**src/rtl/bit_balance_mon.sv**
```systemverilog
// bit_balance_mon: passive observer of a DATA_W-bit word stream.
// The stream is cut into windows of WINDOW_WORDS accepted words. For each
// window the block reports the ones count, the zeros count and the absolute
// imbalance, and flags windows whose imbalance exceeds a runtime threshold.
// It also counts completed windows (wrapping) and flagged windows (saturating).
// Pipeline: popcount register -> accumulator/sum latch -> result registers.
// The result appears two edges after the window's final word is accepted.
module bit_balance_mon #(
  parameter int DATA_W       = 8,
  parameter int WINDOW_WORDS = 32,
  parameter int CNT_W        = $clog2(DATA_W * WINDOW_WORDS + 1),
  parameter int WIN_W        = 16,
  parameter int ERR_W        = 16
) (
  input  logic              clk,
  input  logic              rst_n,
  input  logic              clear,
  input  logic              in_valid,
  input  logic [DATA_W-1:0] in_data,
  input  logic [CNT_W-1:0]  imb_thr,
  output logic              res_valid,
  output logic [CNT_W-1:0]  ones,
  output logic [CNT_W-1:0]  zeros,
  output logic [CNT_W-1:0]  imbalance,
  output logic              imb_flag,
  output logic [WIN_W-1:0]  win_cnt,
  output logic [ERR_W-1:0]  err_cnt
);

  localparam int WINDOW_BITS = DATA_W * WINDOW_WORDS;
  localparam int POP_W       = $clog2(DATA_W + 1);
  localparam int WC_W        = $clog2(WINDOW_WORDS);

  localparam logic [WC_W-1:0]  LAST_IDX = WC_W'(WINDOW_WORDS - 1);
  localparam logic [CNT_W-1:0] BITS_C   = CNT_W'(WINDOW_BITS);

  // Word position inside the current window.
  logic [WC_W-1:0]  r_word_cnt;

  // Stage 1: popcount of the accepted word with valid/last tags.
  logic             r_s1_valid;
  logic             r_s1_last;
  logic [POP_W-1:0] r_s1_pop;

  // Stage 2: running accumulator and the latched window sum.
  logic [CNT_W-1:0] r_acc;
  logic [CNT_W-1:0] r_sum;
  logic             r_s2_valid;

  // Stage 3: result registers driving the outputs.
  logic             r_res_valid;
  logic [CNT_W-1:0] r_ones;
  logic [CNT_W-1:0] r_zeros;
  logic [CNT_W-1:0] r_imbalance;
  logic             r_imb_flag;
  logic [WIN_W-1:0] r_win_cnt;
  logic [ERR_W-1:0] r_err_cnt;

  // Combinational helpers.
  logic             w_accept;
  logic             w_last;
  logic [POP_W-1:0] w_pop;
  logic [CNT_W-1:0] w_acc_next;
  logic [CNT_W-1:0] w_zeros;
  logic [CNT_W-1:0] w_imbalance;
  logic             w_flag;

  // A word counts only when valid and not being flushed in the same cycle.
  assign w_accept = in_valid & ~clear;
  assign w_last   = (r_word_cnt == LAST_IDX);

  // Popcount of the incoming word.
  always_comb begin
    // NOTE: combinational blocks use blocking '=' and assign a default first
    // so every path drives the signal and no latch is inferred.
    w_pop = '0;
    for (int i = 0; i < DATA_W; i++) begin
      w_pop = w_pop + POP_W'(in_data[i]);
    end
  end

  // Word counter: 0..WINDOW_WORDS-1 over accepted words, wraps after the last.
  always_ff @(posedge clk or negedge rst_n) begin
    // NOTE: sequential state uses non-blocking '<=' so every register samples
    // its inputs from before the edge, independent of statement order.
    if (!rst_n) begin
      r_word_cnt <= '0;
    end else if (clear) begin
      r_word_cnt <= '0;
    end else if (w_accept) begin
      r_word_cnt <= w_last ? '0 : r_word_cnt + WC_W'(1);
    end
  end

  // Stage 1: register the popcount tagged with valid and last-of-window.
  always_ff @(posedge clk or negedge rst_n) begin
    if (!rst_n) begin
      r_s1_valid <= 1'b0;
      r_s1_last  <= 1'b0;
      r_s1_pop   <= '0;
    end else if (clear) begin
      r_s1_valid <= 1'b0;
      r_s1_last  <= 1'b0;
      r_s1_pop   <= '0;
    end else begin
      r_s1_valid <= w_accept;
      r_s1_last  <= w_accept & w_last;
      if (w_accept) begin
        r_s1_pop <= w_pop;
      end
    end
  end

  // The window sum never exceeds WINDOW_BITS, which CNT_W holds exactly.
  assign w_acc_next = r_acc + CNT_W'(r_s1_pop);

  // Stage 2: accumulate; on the last word latch the sum and restart at zero
  // in the same edge so a back-to-back window loses nothing.
  always_ff @(posedge clk or negedge rst_n) begin
    if (!rst_n) begin
      r_acc      <= '0;
      r_sum      <= '0;
      r_s2_valid <= 1'b0;
    end else if (clear) begin
      r_acc      <= '0;
      r_sum      <= '0;
      r_s2_valid <= 1'b0;
    end else begin
      r_s2_valid <= r_s1_valid & r_s1_last;
      if (r_s1_valid) begin
        if (r_s1_last) begin
          r_sum <= w_acc_next;
          r_acc <= '0;
        end else begin
          r_acc <= w_acc_next;
        end
      end
    end
  end

  // Derived results: |ones - zeros| equals |2*ones - WINDOW_BITS|.
  always_comb begin
    w_zeros     = BITS_C - r_sum;
    w_imbalance = (r_sum >= w_zeros) ? (r_sum - w_zeros) : (w_zeros - r_sum);
    w_flag      = (w_imbalance > imb_thr);
  end

  // Stage 3: publish results and update the window/error counters.
  always_ff @(posedge clk or negedge rst_n) begin
    if (!rst_n) begin
      r_res_valid <= 1'b0;
      r_ones      <= '0;
      r_zeros     <= '0;
      r_imbalance <= '0;
      r_imb_flag  <= 1'b0;
      r_win_cnt   <= '0;
      r_err_cnt   <= '0;
    end else if (clear) begin
      r_res_valid <= 1'b0;
      r_ones      <= '0;
      r_zeros     <= '0;
      r_imbalance <= '0;
      r_imb_flag  <= 1'b0;
      r_win_cnt   <= '0;
      r_err_cnt   <= '0;
    end else begin
      r_res_valid <= r_s2_valid;
      if (r_s2_valid) begin
        r_ones      <= r_sum;
        r_zeros     <= w_zeros;
        r_imbalance <= w_imbalance;
        r_imb_flag  <= w_flag;
        r_win_cnt   <= r_win_cnt + WIN_W'(1);
        if (w_flag && (r_err_cnt != '1)) begin
          r_err_cnt <= r_err_cnt + ERR_W'(1);
        end
      end
    end
  end

  assign res_valid = r_res_valid;
  assign ones      = r_ones;
  assign zeros     = r_zeros;
  assign imbalance = r_imbalance;
  assign imb_flag  = r_imb_flag;
  assign win_cnt   = r_win_cnt;
  assign err_cnt   = r_err_cnt;

endmodule

```
**config.mk**
```make
export PLATFORM = asap7
export DESIGN_NAME = bit_balance_mon
export DESIGN_NICKNAME = d
export VERILOG_FILES = /design/src/rtl/bit_balance_mon.sv
export SDC_FILE = /design/constraint.sdc
export NUM_CORES = 1
export LEC_CHECK = 0
export BUFFER_PORTS_ARGS = -buffer_cell BUFx2_ASAP7_75t_R
export CAP_MARGIN = 5
export CORE_MARGIN = 1
export CORE_UTILIZATION = 43
export CORNER = TC
export DETAILED_ROUTE_END_ITERATION = 7
export SYNTH_ARGS = -nofsm -noshare
export SYNTH_HDL_FRONTEND = slang
export SYNTH_SLANG_ARGS = --single-unit
export TNS_END_PERCENT = 1
```
**constraint.sdc**
```tcl
# times in ps, capacitances in fF
create_clock -name clk -period 920 [get_ports clk]
set_clock_uncertainty 10 [all_clocks]
set_input_delay 92 -clock clk [delete_from_list [all_inputs] [get_ports clk]]
set_output_delay 92 -clock clk [all_outputs]
set_load 1 [all_outputs]
```
==> results_dict.tcl, run 1 <==
set metrics [dict create \
    place_inst 852 \
    clkTransAtPathRegs_ps 28 \
    cts_inserted_buffers 9 \
    fin_total_pwr_mw 0.155 \
    path_cells "INVx1 > AO21x1 > OR3x1 > AND3x1 > OAI21x1 > AO221x1 > AND4x1" \
    yosysWarnings 1 \
    ys_types 35 \
    cts_root_buffer "BUFx4" \
    syn_area_per_cell_um2 0.133 \
    finalInstanceArea_um2 94.1 \
    relSlewSlack_pct 9.36 \
    cts_tree "done" \
    netlist_area_um2 82.8 \
    drtPass1Iterations 4 \
    fmax_mhz 1830 \
    grt_pass1_vias 5707 \
    synthArstFlopShare_pct 100 \
    synth_area_leaders "DFFASRHQNx1 40%, INVx1 5.2%, NAND2x1 5.1%" \
    fill_cells 1041 \
    grt_overflow_total 0 \
    r2r_end "err_cnt[10]" \
    critPathBufInv 1 \
    stdcell_count 867 \
    path_depth 7 \
    core-area_um2 190 \
    slowest_stage "OAI21x1" \
    rsz0062_at_grt "false" \
    power_density_nw_per_um2 1640 \
    io_buffer_count 79 \
    synth_cells 622 \
    die_w_um 15.9 \
    synth_commonest_cells "99 x INVx1, 88 x DFFASRHQNx1, 48 x NAND2x1" \
    worstSkewPairLatency_ps 66 \
    crit_fanout 30 \
    antenna_cells 0 \
    synth.top_cell.area_share_pct 40.3 \
    slowest_delay_ps 113 \
    final_nets 789 \
    postCtsResizedCells 0 \
    syn_to_final_growth_pct 13.7 \
    crit_family "compound AO/OA/AOI/OAI gates" \
    clock_path_buffers 2 \
    viasPerCell 6.90 \
    gp_congestion 0.549 \
    row_count 51 \
    postLayoutCoreUtil_pct 49.4 \
    p_leak_nw 73.3 \
    run_status "finished, final reports clean" \
    worstMarginPinSlew_ps 290 \
    drt_iter0_drc 147 \
    irDropWorstVdd_mv 0.858 \
    crit_start "r_sum[7]" \
    dieHeight_um 15.9 \
    seq_area_um2 33.4 \
    grt_pass1_wl_um 2700 \
    drv_cap 0 \
    critPathCaptureType "flip-flop" \
    timing.rr.start "r_sum[7]" \
    hold_violations 0 \
    crit_path_start_kind "flip-flop" \
    drc_errors 0 \
    wire_per_inst_um 1.93 \
    antenna_left 0 \
    synth.ff_latch_count 88 \
    hold_class "in -> async" \
    die_area_um2 252 \
    setup_viol 0 \
    place_area_um2 92.5 \
    critPathRequiredTime_ps 957 \
    multi_input_area_um2 41.9 \
    fin_tns_setup_ps 0 \
    r2r_cells 7 \
    hold_buffers 0 \
    grt_max_degree 74 \
    vias 5985 \
    finalCriticalPeriod_ps 546 \
    post-dp-hpwl_um 1180 \
    wirelength_um 1670 \
    crit_end "err_cnt[10]" \
    drive_gt1_share_pct 29.0 \
    track_usage_pct 8.25 \
    cts_setup_buffers 0 \
    worst-setup-path-type "reg -> reg" \
    fin_crit_sh_pct 59.4 \
    ys.flop_type "DFFASRHQNx1" \
    ys_seq_area_share_pct 40.3 \
    ios 82 \
    synth_top_cell_by_area "DFFASRHQNx1" \
    clock-sinks 88 \
    rrSetupSlack_ps 374 \
    arrival_ps 583 \
    slew_violations 0 \
    h-tree-depth 3 \
    initial_core_util_pct 43.5 \
    synth_most_common_cell "INVx1" \
]
-- through the flow --
stage / hold WS [ps] / setup WS, ps
4_1_cts: 9.52 / 384
3_5_place_dp: 62.1 / 385
5_1_grt: 6.79 / 359
3_3_place_gp: 60.8 / 391
2_1_floorplan: 59.8 / 464
6_report: 10.2 / 374
-- power breakdown --
group	switching (mW)	internal, mW
Combinational	0.0151	0.00817
Sequential	0.00156	0.0633
Clock	0.0378	0.0289
-- cells in the final DEF (no fill, tap or decap), drive strengths merged, types with 10 or more instances in the layout --
master | Yosys | final
NOR2 | 21 | 21
AND3 | 42 | 42
AOI21 | 10 | 10
TIEHI | 1 | 88
AND2 | 32 | 32
OR4 | 15 | 15
DFFASRHQN | 88 | 88
XNOR2 | 20 | 20
OA21 | 18 | 18
OR2 | 12 | 12
OA211 | 34 | 34
OR3 | 35 | 35
BUF | 41 | 95
AND4 | 15 | 15
OAI21 | 11 | 11
AO21 | 26 | 26
NAND2 | 48 | 48
INV | 99 | 101
-- logic make-up after synthesis --
kind of cell | share of synthesized area, %
AO/OA/AOI/OAI | 17.9
other | 0.106
AND/OR/NAND/NOR | 26.0
flip-flops | 40.3
adder cells (fa/ha/maj) | 1.73
XOR/XNOR | 5.04
buffers and inverters | 8.93
-- state kept, by name, indices dropped and copies added (netlist names) --
| name | flops |
|---|---|
| r_acc | 9 |
| win_cnt | 16 |
| r_s1_valid | 1 |
| imb_flag | 1 |
| r_s2_valid | 1 |
| r_s1_last | 1 |
| r_sum | 9 |
| zeros | 8 |
| r_s1_pop | 4 |
| imbalance | 8 |
| err_cnt | 16 |
| r_word_cnt | 5 |
| ones | 8 |
| res_valid | 1 |
-- final cells by class --
type | count | share of cell area [%]
clock buffer | 13 | 1.53
sequential | 88 | 35.4
tap | 102 | 3.16
timing repair buffer | 82 | 6.41
clock inverter | 2 | 0.170
tie | 89 | 4.14
inverter | 99 | 4.62
multi-input combinational | 392 | 44.5
-- routing by layer --
metal  GRT usage [%]  routed length [µm]  part of all wire (%)
M2              18.9                 650                    39
M3              16.8                 836                    50
M4              1.73                 116                   6.9
M5              2.95                  69                   4.1
M6                 0                   0                     0
M7                 0                   0                     0
-- how the worst min path moves through the flow --
stage,slack [ps],cells past startpoint,to,startpoint
after floorplan,60,2,r_s1_last,r_word_cnt[4]
after global placement,61,3,imbalance[6],imbalance[6]
after detailed placement,62,2,r_s1_last,r_word_cnt[4]
after CTS,10,1,err_cnt[1],rst_n
after global routing,7,1,err_cnt[3],rst_n
final,10,1,err_cnt[3],rst_n
-- worst reg2reg max path, stage delays in order, from the launching register on --
cell and delay, ps:
DFFASRHQNx1 100, INVx1 88, AO21x1 46, OR3x1 37, AND3x1 23, OAI21x1 113
AO221x1 81, AND4x1 32
(Power assumes the default switching activity.)
==> inputs of run 2 (changes only) <==
==> constraint.sdc (replaced) <==
# times in ps, capacitances in fF
create_clock -name clk -period 540 [get_ports clk]
set_clock_uncertainty 10 [all_clocks]
set_input_delay 54 -clock clk [delete_from_list [all_inputs] [get_ports clk]]
set_output_delay 54 -clock clk [all_outputs]
set_load 1 [all_outputs]
==> results_dict.tcl, run 2 (synthesized netlist as in run 1, its figures left out) <==
set metrics [dict create \
    run_status "finished, final reports clean" \
    drv_cap 0 \
    multi_input_area_um2 41.9 \
    final_common_cell "INVx1" \
    wirelength_um 1690 \
    antenna_cells 0 \
    wire_per_inst_um 1.92 \
    finalCriticalPeriod_ps 463 \
    clkTransAtPathRegs_ps 29 \
    crit_family "compound AO/OA/AOI/OAI gates" \
    slowest_stage "DFFASRHQNx1" \
    crit_fanout 19 \
    rsz0062_at_grt "false" \
    path_cells "AND4x1 > AND4x1 > NOR3x1 > OA211x2 > OAI21x1 > BUFx3 > AO21x1 > OA211x2" \
    m2_length_um 641 \
    m3_length_um 848 \
    viasPerCell 6.92 \
    hold_class "in -> async" \
    core-area_um2 190 \
    antenna_left 0 \
    setup_ws_ps 76.8 \
    slowest_delay_ps 82 \
    cts_root_buffer "BUFx4" \
    post-dp-hpwl_um 1220 \
    intPower_mw 0.170 \
    syn_to_final_growth_pct 15.0 \
    irDropWorstVdd_mv 1.15 \
    critPathCaptureType "flip-flop" \
    grt_pass1_vias 5664 \
    swShare_pct 36.4 \
    worstSkewPairLatency_ps 67 \
    die_w_um 15.9 \
    crit_path_start_kind "flip-flop" \
    fin_crit_sh_pct 85.8 \
    slew_violations 0 \
    relSlewSlack_pct 39.7 \
    seq_area_um2 33.4 \
    power_density_nw_per_um2 2810 \
    setup_viol 0 \
    grt_overflow_total 0 \
    arrival_ps 503 \
    cts_inserted_buffers 9 \
    row_count 51 \
    postCtsResizedCells 0 \
    critPathBufInv 1 \
    p_leak_nw 75.1 \
    track_usage_pct 8.27 \
    drtPass1Iterations 4 \
    cts_setup_buffers 0 \
    pre_cts_slack_ps 75.7 \
    fin_tns_setup_ps 0 \
    fin_total_pwr_mw 0.267 \
    clock_path_buffers 2 \
    p_sw_mw 0.0972 \
    p_clk_share_pct 43.5 \
    dieHeight_um 15.9 \
    die_area_um2 252 \
    vias 6086 \
    drt_iter0_drc 86 \
    grt_pass1_wl_um 2710 \
    initial_core_util_pct 43.5 \
    hold_violations 0 \
    drc_errors 0 \
    layout_common_cells "98 x INVx1, 88 x DFFASRHQNx1, 88 x TIEHIx1, 81 x BUFx2, 48 x NAND2x1" \
    route.m4.wl_um 133 \
    final_nets 800 \
    worstMarginPinSlew_ps 193 \
    critPathRequiredTime_ps 580 \
    combPwrFrac_pct 15.2 \
    fmax_mhz 2160 \
    fill_cells 1016 \
    grt_max_degree 58 \
    worst-setup-path-type "reg -> reg" \
    clock-sinks 88 \
    gp_congestion 0.549 \
    h-tree-depth 3 \
    hold_buffers 1 \
    ios 82 \
    pwr-share-seq_pct 41.3 \
    cts_tree "done" \
    drive_gt1_share_pct 30.1 \
    io_buffer_count 79 \
]
run 2: path summary, 6_finish.rpt:
path / start / endpoint / slack (ps) / cells after the start
setup / recovery: r_sum[2] / imb_flag / 77 / 8
hold / removal: rst_n / err_cnt[3] / 12 / 2
setup reg to reg: r_sum[2] / imb_flag / 77 / 8
hold reg to reg: imbalance[6] / imbalance[6] / 59 / 3
max in group asynchronous: rst_n / r_acc[6] / 377 / 3
min in group clk: in_valid / r_s1_valid / 13 / 3
run 2: per-layer routing:
metal  vias up  share of wire (%)  global-route usage (%)
M7           -                  0                       0
M6           0                  0                       0
M5           0                3.7                    2.76
M4          62                7.9                    1.71
M3         330                 50                    16.8
M2        3407                 38                    19.2
M1        2287                  -                       -
run 2: final cells by class:
| type | instances | share of cell area [%] |
|---|---|---|
| Tie cell | 89 | 4.09 |
| Clock inverter | 4 | 0.352 |
| Timing Repair Buffer | 93 | 7.38 |
| Multi-Input combinational cell | 392 | 44.0 |
| Tap cell | 102 | 3.12 |
| Sequential cell | 88 | 35.0 |
| Inverter | 99 | 4.56 |
| Clock buffer | 12 | 1.41 |
run 2: metrics by stage:
stage,utilization (%),std cells,hold slack (ps),area [µm²]
after floorplan,-,709,22.8,86.6
after detailed placement,49.1,861,60.9,93.4
after global placement,49.1,861,60.6,93.4
after CTS,50.0,878,1.28,95.1
final,50.0,879,12.3,95.2
after global routing,50.0,879,9.76,95.2
run 2: power by group through the flow:
stage / Combinational (mW) / Sequential [mW] / Clock, mW
4_1_cts: 0.0405 / 0.110 / 0.119
6_report: 0.0406 / 0.110 / 0.116
3_5_place_dp: 0.0403 / 0.114 / 0
2_1_floorplan: 0.0315 / 0.114 / 0
3_3_place_gp: 0.0400 / 0.114 / 0
5_1_grt: 0.0432 / 0.111 / 0.125
==> inputs of run 3 (changes only) <==
--- a/config.mk
+++ b/config.mk
@@ -5,9 +5,10 @@
 export SDC_FILE = /design/constraint.sdc
 export NUM_CORES = 1
 export LEC_CHECK = 0
+export ABC_AREA = 1
 export BUFFER_PORTS_ARGS = -buffer_cell BUFx2_ASAP7_75t_R
 export CAP_MARGIN = 5
-export CORE_MARGIN = 1
+export CORE_MARGIN = 3
 export CORE_UTILIZATION = 43
 export CORNER = TC
 export DETAILED_ROUTE_END_ITERATION = 7
==> results_dict.tcl, run 3 <==
set metrics [dict create \
    cts_root_buffer "BUFx4" \
    hold_buffers 0 \
    die_area_um2 382 \
    yosysWarnings 1 \
    antenna_left 0 \
    synth.top_cell.area_share_pct 42.2 \
    grt.m2_usage_pct 11.2 \
    syn_to_final_growth_pct 15.9 \
    place_inst 820 \
    wirelength_um 1590 \
    slew_violations 0 \
    ys_types 34 \
    clock_path_buffers 2 \
    arrival_ps 495 \
    grt_pass1_wl_um 2530 \
    pre_cts_slack_ps 77.8 \
    synth_most_common_cell "INVx1" \
    synth_cells 575 \
    setup_ws_ps 79.8 \
    relSlewSlack_pct 31.1 \
    crit_path_start_kind "flip-flop" \
    synth_area_leaders "DFFASRHQNx1 42%, INVx1 7.1%, OAI21x1 6.1%" \
    cts_inserted_buffers 9 \
    post-dp-hpwl_um 1250 \
    drt_iter0_drc 104 \
    track_usage_pct 5.06 \
    timing.rr.start "r_sum[0]" \
    synth_commonest_cells "129 x INVx1, 88 x DFFASRHQNx1, 41 x NOR2x1, 41 x OAI21x1, 33 x NAND2x1" \
    hold_class "in -> async" \
    rrSetupSlack_ps 80 \
    crit_fanout 12 \
    dieHeight_um 19.6 \
    synthArstFlopShare_pct 100 \
    gp_congestion 0.526 \
    grt_max_degree 65 \
    drv_cap 0 \
    fill_cells 963 \
    postLayoutCoreUtil_pct 51.2 \
    grt_use_m3_pct 9.99 \
    setup_viol 0 \
    ys_seq_area_share_pct 42.2 \
    initial_core_util_pct 44.2 \
    antenna_cells 0 \
    stdcell_count 835 \
    p_leak_nw 64.1 \
    fin_total_pwr_mw 0.320 \
    m2_length_um 634 \
    fin_crit_sh_pct 85.2 \
    viasPerCell 6.28 \
    critPathRequiredTime_ps 575 \
    netlist_area_um2 79.0 \
    drc_errors 0 \
    wire_per_inst_um 1.90 \
    grtUsagem4_pct 2.07 \
    hold_violations 0 \
    layout_common_cells "129 x INVx1, 88 x DFFASRHQNx1, 88 x TIEHIx1, 78 x BUFx2" \
    fmax_mhz 2170 \
    r2r_cells 12 \
    crit_start "r_sum[0]" \
    io_buffer_count 79 \
    die_w_um 19.6 \
    h-tree-depth 3 \
    drive_gt1_share_pct 21.4 \
    power_density_nw_per_um2 3490 \
    worst-setup-path-type "reg -> reg" \
    synth_top_cell_by_area "DFFASRHQNx1" \
    final_common_cell "INVx1" \
    clock-sinks 88 \
    rsz0062_at_grt "false" \
    run_status "finished, final reports clean" \
    final_nets 761 \
    worstMarginPinSlew_ps 221 \
    row_count 49 \
    postCtsResizedCells 0 \
    fin_tns_setup_ps 0 \
    vias 5244 \
    syn_area_per_cell_um2 0.137 \
    drtPass1Iterations 4 \
    cts_tree "done" \
    ios 82 \
    route.m4.wl_um 139 \
    m3_length_um 772 \
    worstSkewPairLatency_ps 65 \
    grt_pass1_vias 4911 \
    grt_overflow_total 0 \
    cts_setup_buffers 0 \
    top_usage_layer "M2" \
    irDropWorstVdd_mv 1.34 \
    ys.flop_type "DFFASRHQNx1" \
    r2r_end "err_cnt[7]" \
    synth.ff_latch_count 88 \
    core-area_um2 179 \
    finalCriticalPeriod_ps 460 \
    critPathCaptureType "flip-flop" \
    clkTransAtPathRegs_ps 26 \
]
-- run 3: cell types whose count changed in the layout (fill, tap and decap cells not counted), sizes merged, moves of 14 or more --
cell / before / now
AOI21: 10 / 27
OA211: 34 / 2
NOR2: 21 / 46
OR4: 15 / 0
AO22: 6 / 23
XNOR2: 20 / 1
AND3: 42 / 22
NAND3: 2 / 21
OR3: 35 / 7
OAI21: 11 / 41
AND4: 15 / 1
AO32: 2 / 23
INV: 103 / 135
AND2: 32 / 10
-- run 3: layout make-up --
class	instances	area [µm²]	area share [%]
Clock buffer	14	1.85	2.02
Tie cell	89	3.89	4.25
Timing Repair Buffer	86	6.39	6.98
Multi-Input combinational cell	325	37.2	40.6
Clock inverter	1	0.0729	0.0796
Tap cell	98	2.86	3.12
Inverter	134	5.93	6.48
Sequential cell	88	33.4	36.4
-- run 3: worst max-delay path by stage --
stage             endpoint  cells past startpoint
2_1_floorplan  err_cnt[10]                     13
3_3_place_gp    err_cnt[4]                     12
6_report        err_cnt[7]                     12
4_1_cts         err_cnt[6]                     12
3_5_place_dp    err_cnt[6]                     12
5_1_grt         err_cnt[6]                     12
-- run 3: power breakdown --
group | internal [mW] | total (mW) | switching, mW
combinational | 0.0251 | 0.0754 | 0.0502
clock | 0.0647 | 0.129 | 0.0641
sequential | 0.112 | 0.115 | 0.00366
total | 0.201 | 0.320 | 0.118
-- run 3: critical path: stages, from the launching register on --
cell and delay (ps):
DFFASRHQNx1 82, NAND2x2 31, NOR2x2 32, NAND2x2 26, OAI21x1 28, OAI21x1 43, NOR2x1 21, OAI21x1 19
AOI21x1 14, OAI21x1 40, BUFx3 52, NAND3x1 16, AOI21x1 14
-- run 3: kinds of logic (layout without fill, tap and decap cells) --
kind of cell	after synthesis	in the layout	share of synthesized area, %
AO/OA/AOI/OAI	146	146	21.0
XOR/XNOR	18	18	3.71
adder cells (fa/ha/maj)	7	7	1.81
buffers and inverters	160	235	10.6
flip-flops	88	88	42.2
other	2	89	0.111
AND/OR/NAND/NOR	154	154	20.5
-- run 3: per-stage QoR --
| stage | hold slack [ps] | instance area [µm²] |
|---|---|---|
| after floorplan | 22.8 | 82.8 |
| after global placement | 49.7 | 89.6 |
| after detailed placement | 50.3 | 89.6 |
| after CTS | 8.85 | 91.5 |
| after global routing | 4.75 | 91.5 |
| final | 2.37 | 91.5 |
-- run 3: per-layer routing --
layer / part of all wire, % / vias up
M6: 0 / 0
M3: 49 / 198
M5: 2.8 / 0
M4: 8.7 / 51
M7: 0 / -
M1: - / 2045
M2: 40 / 2950
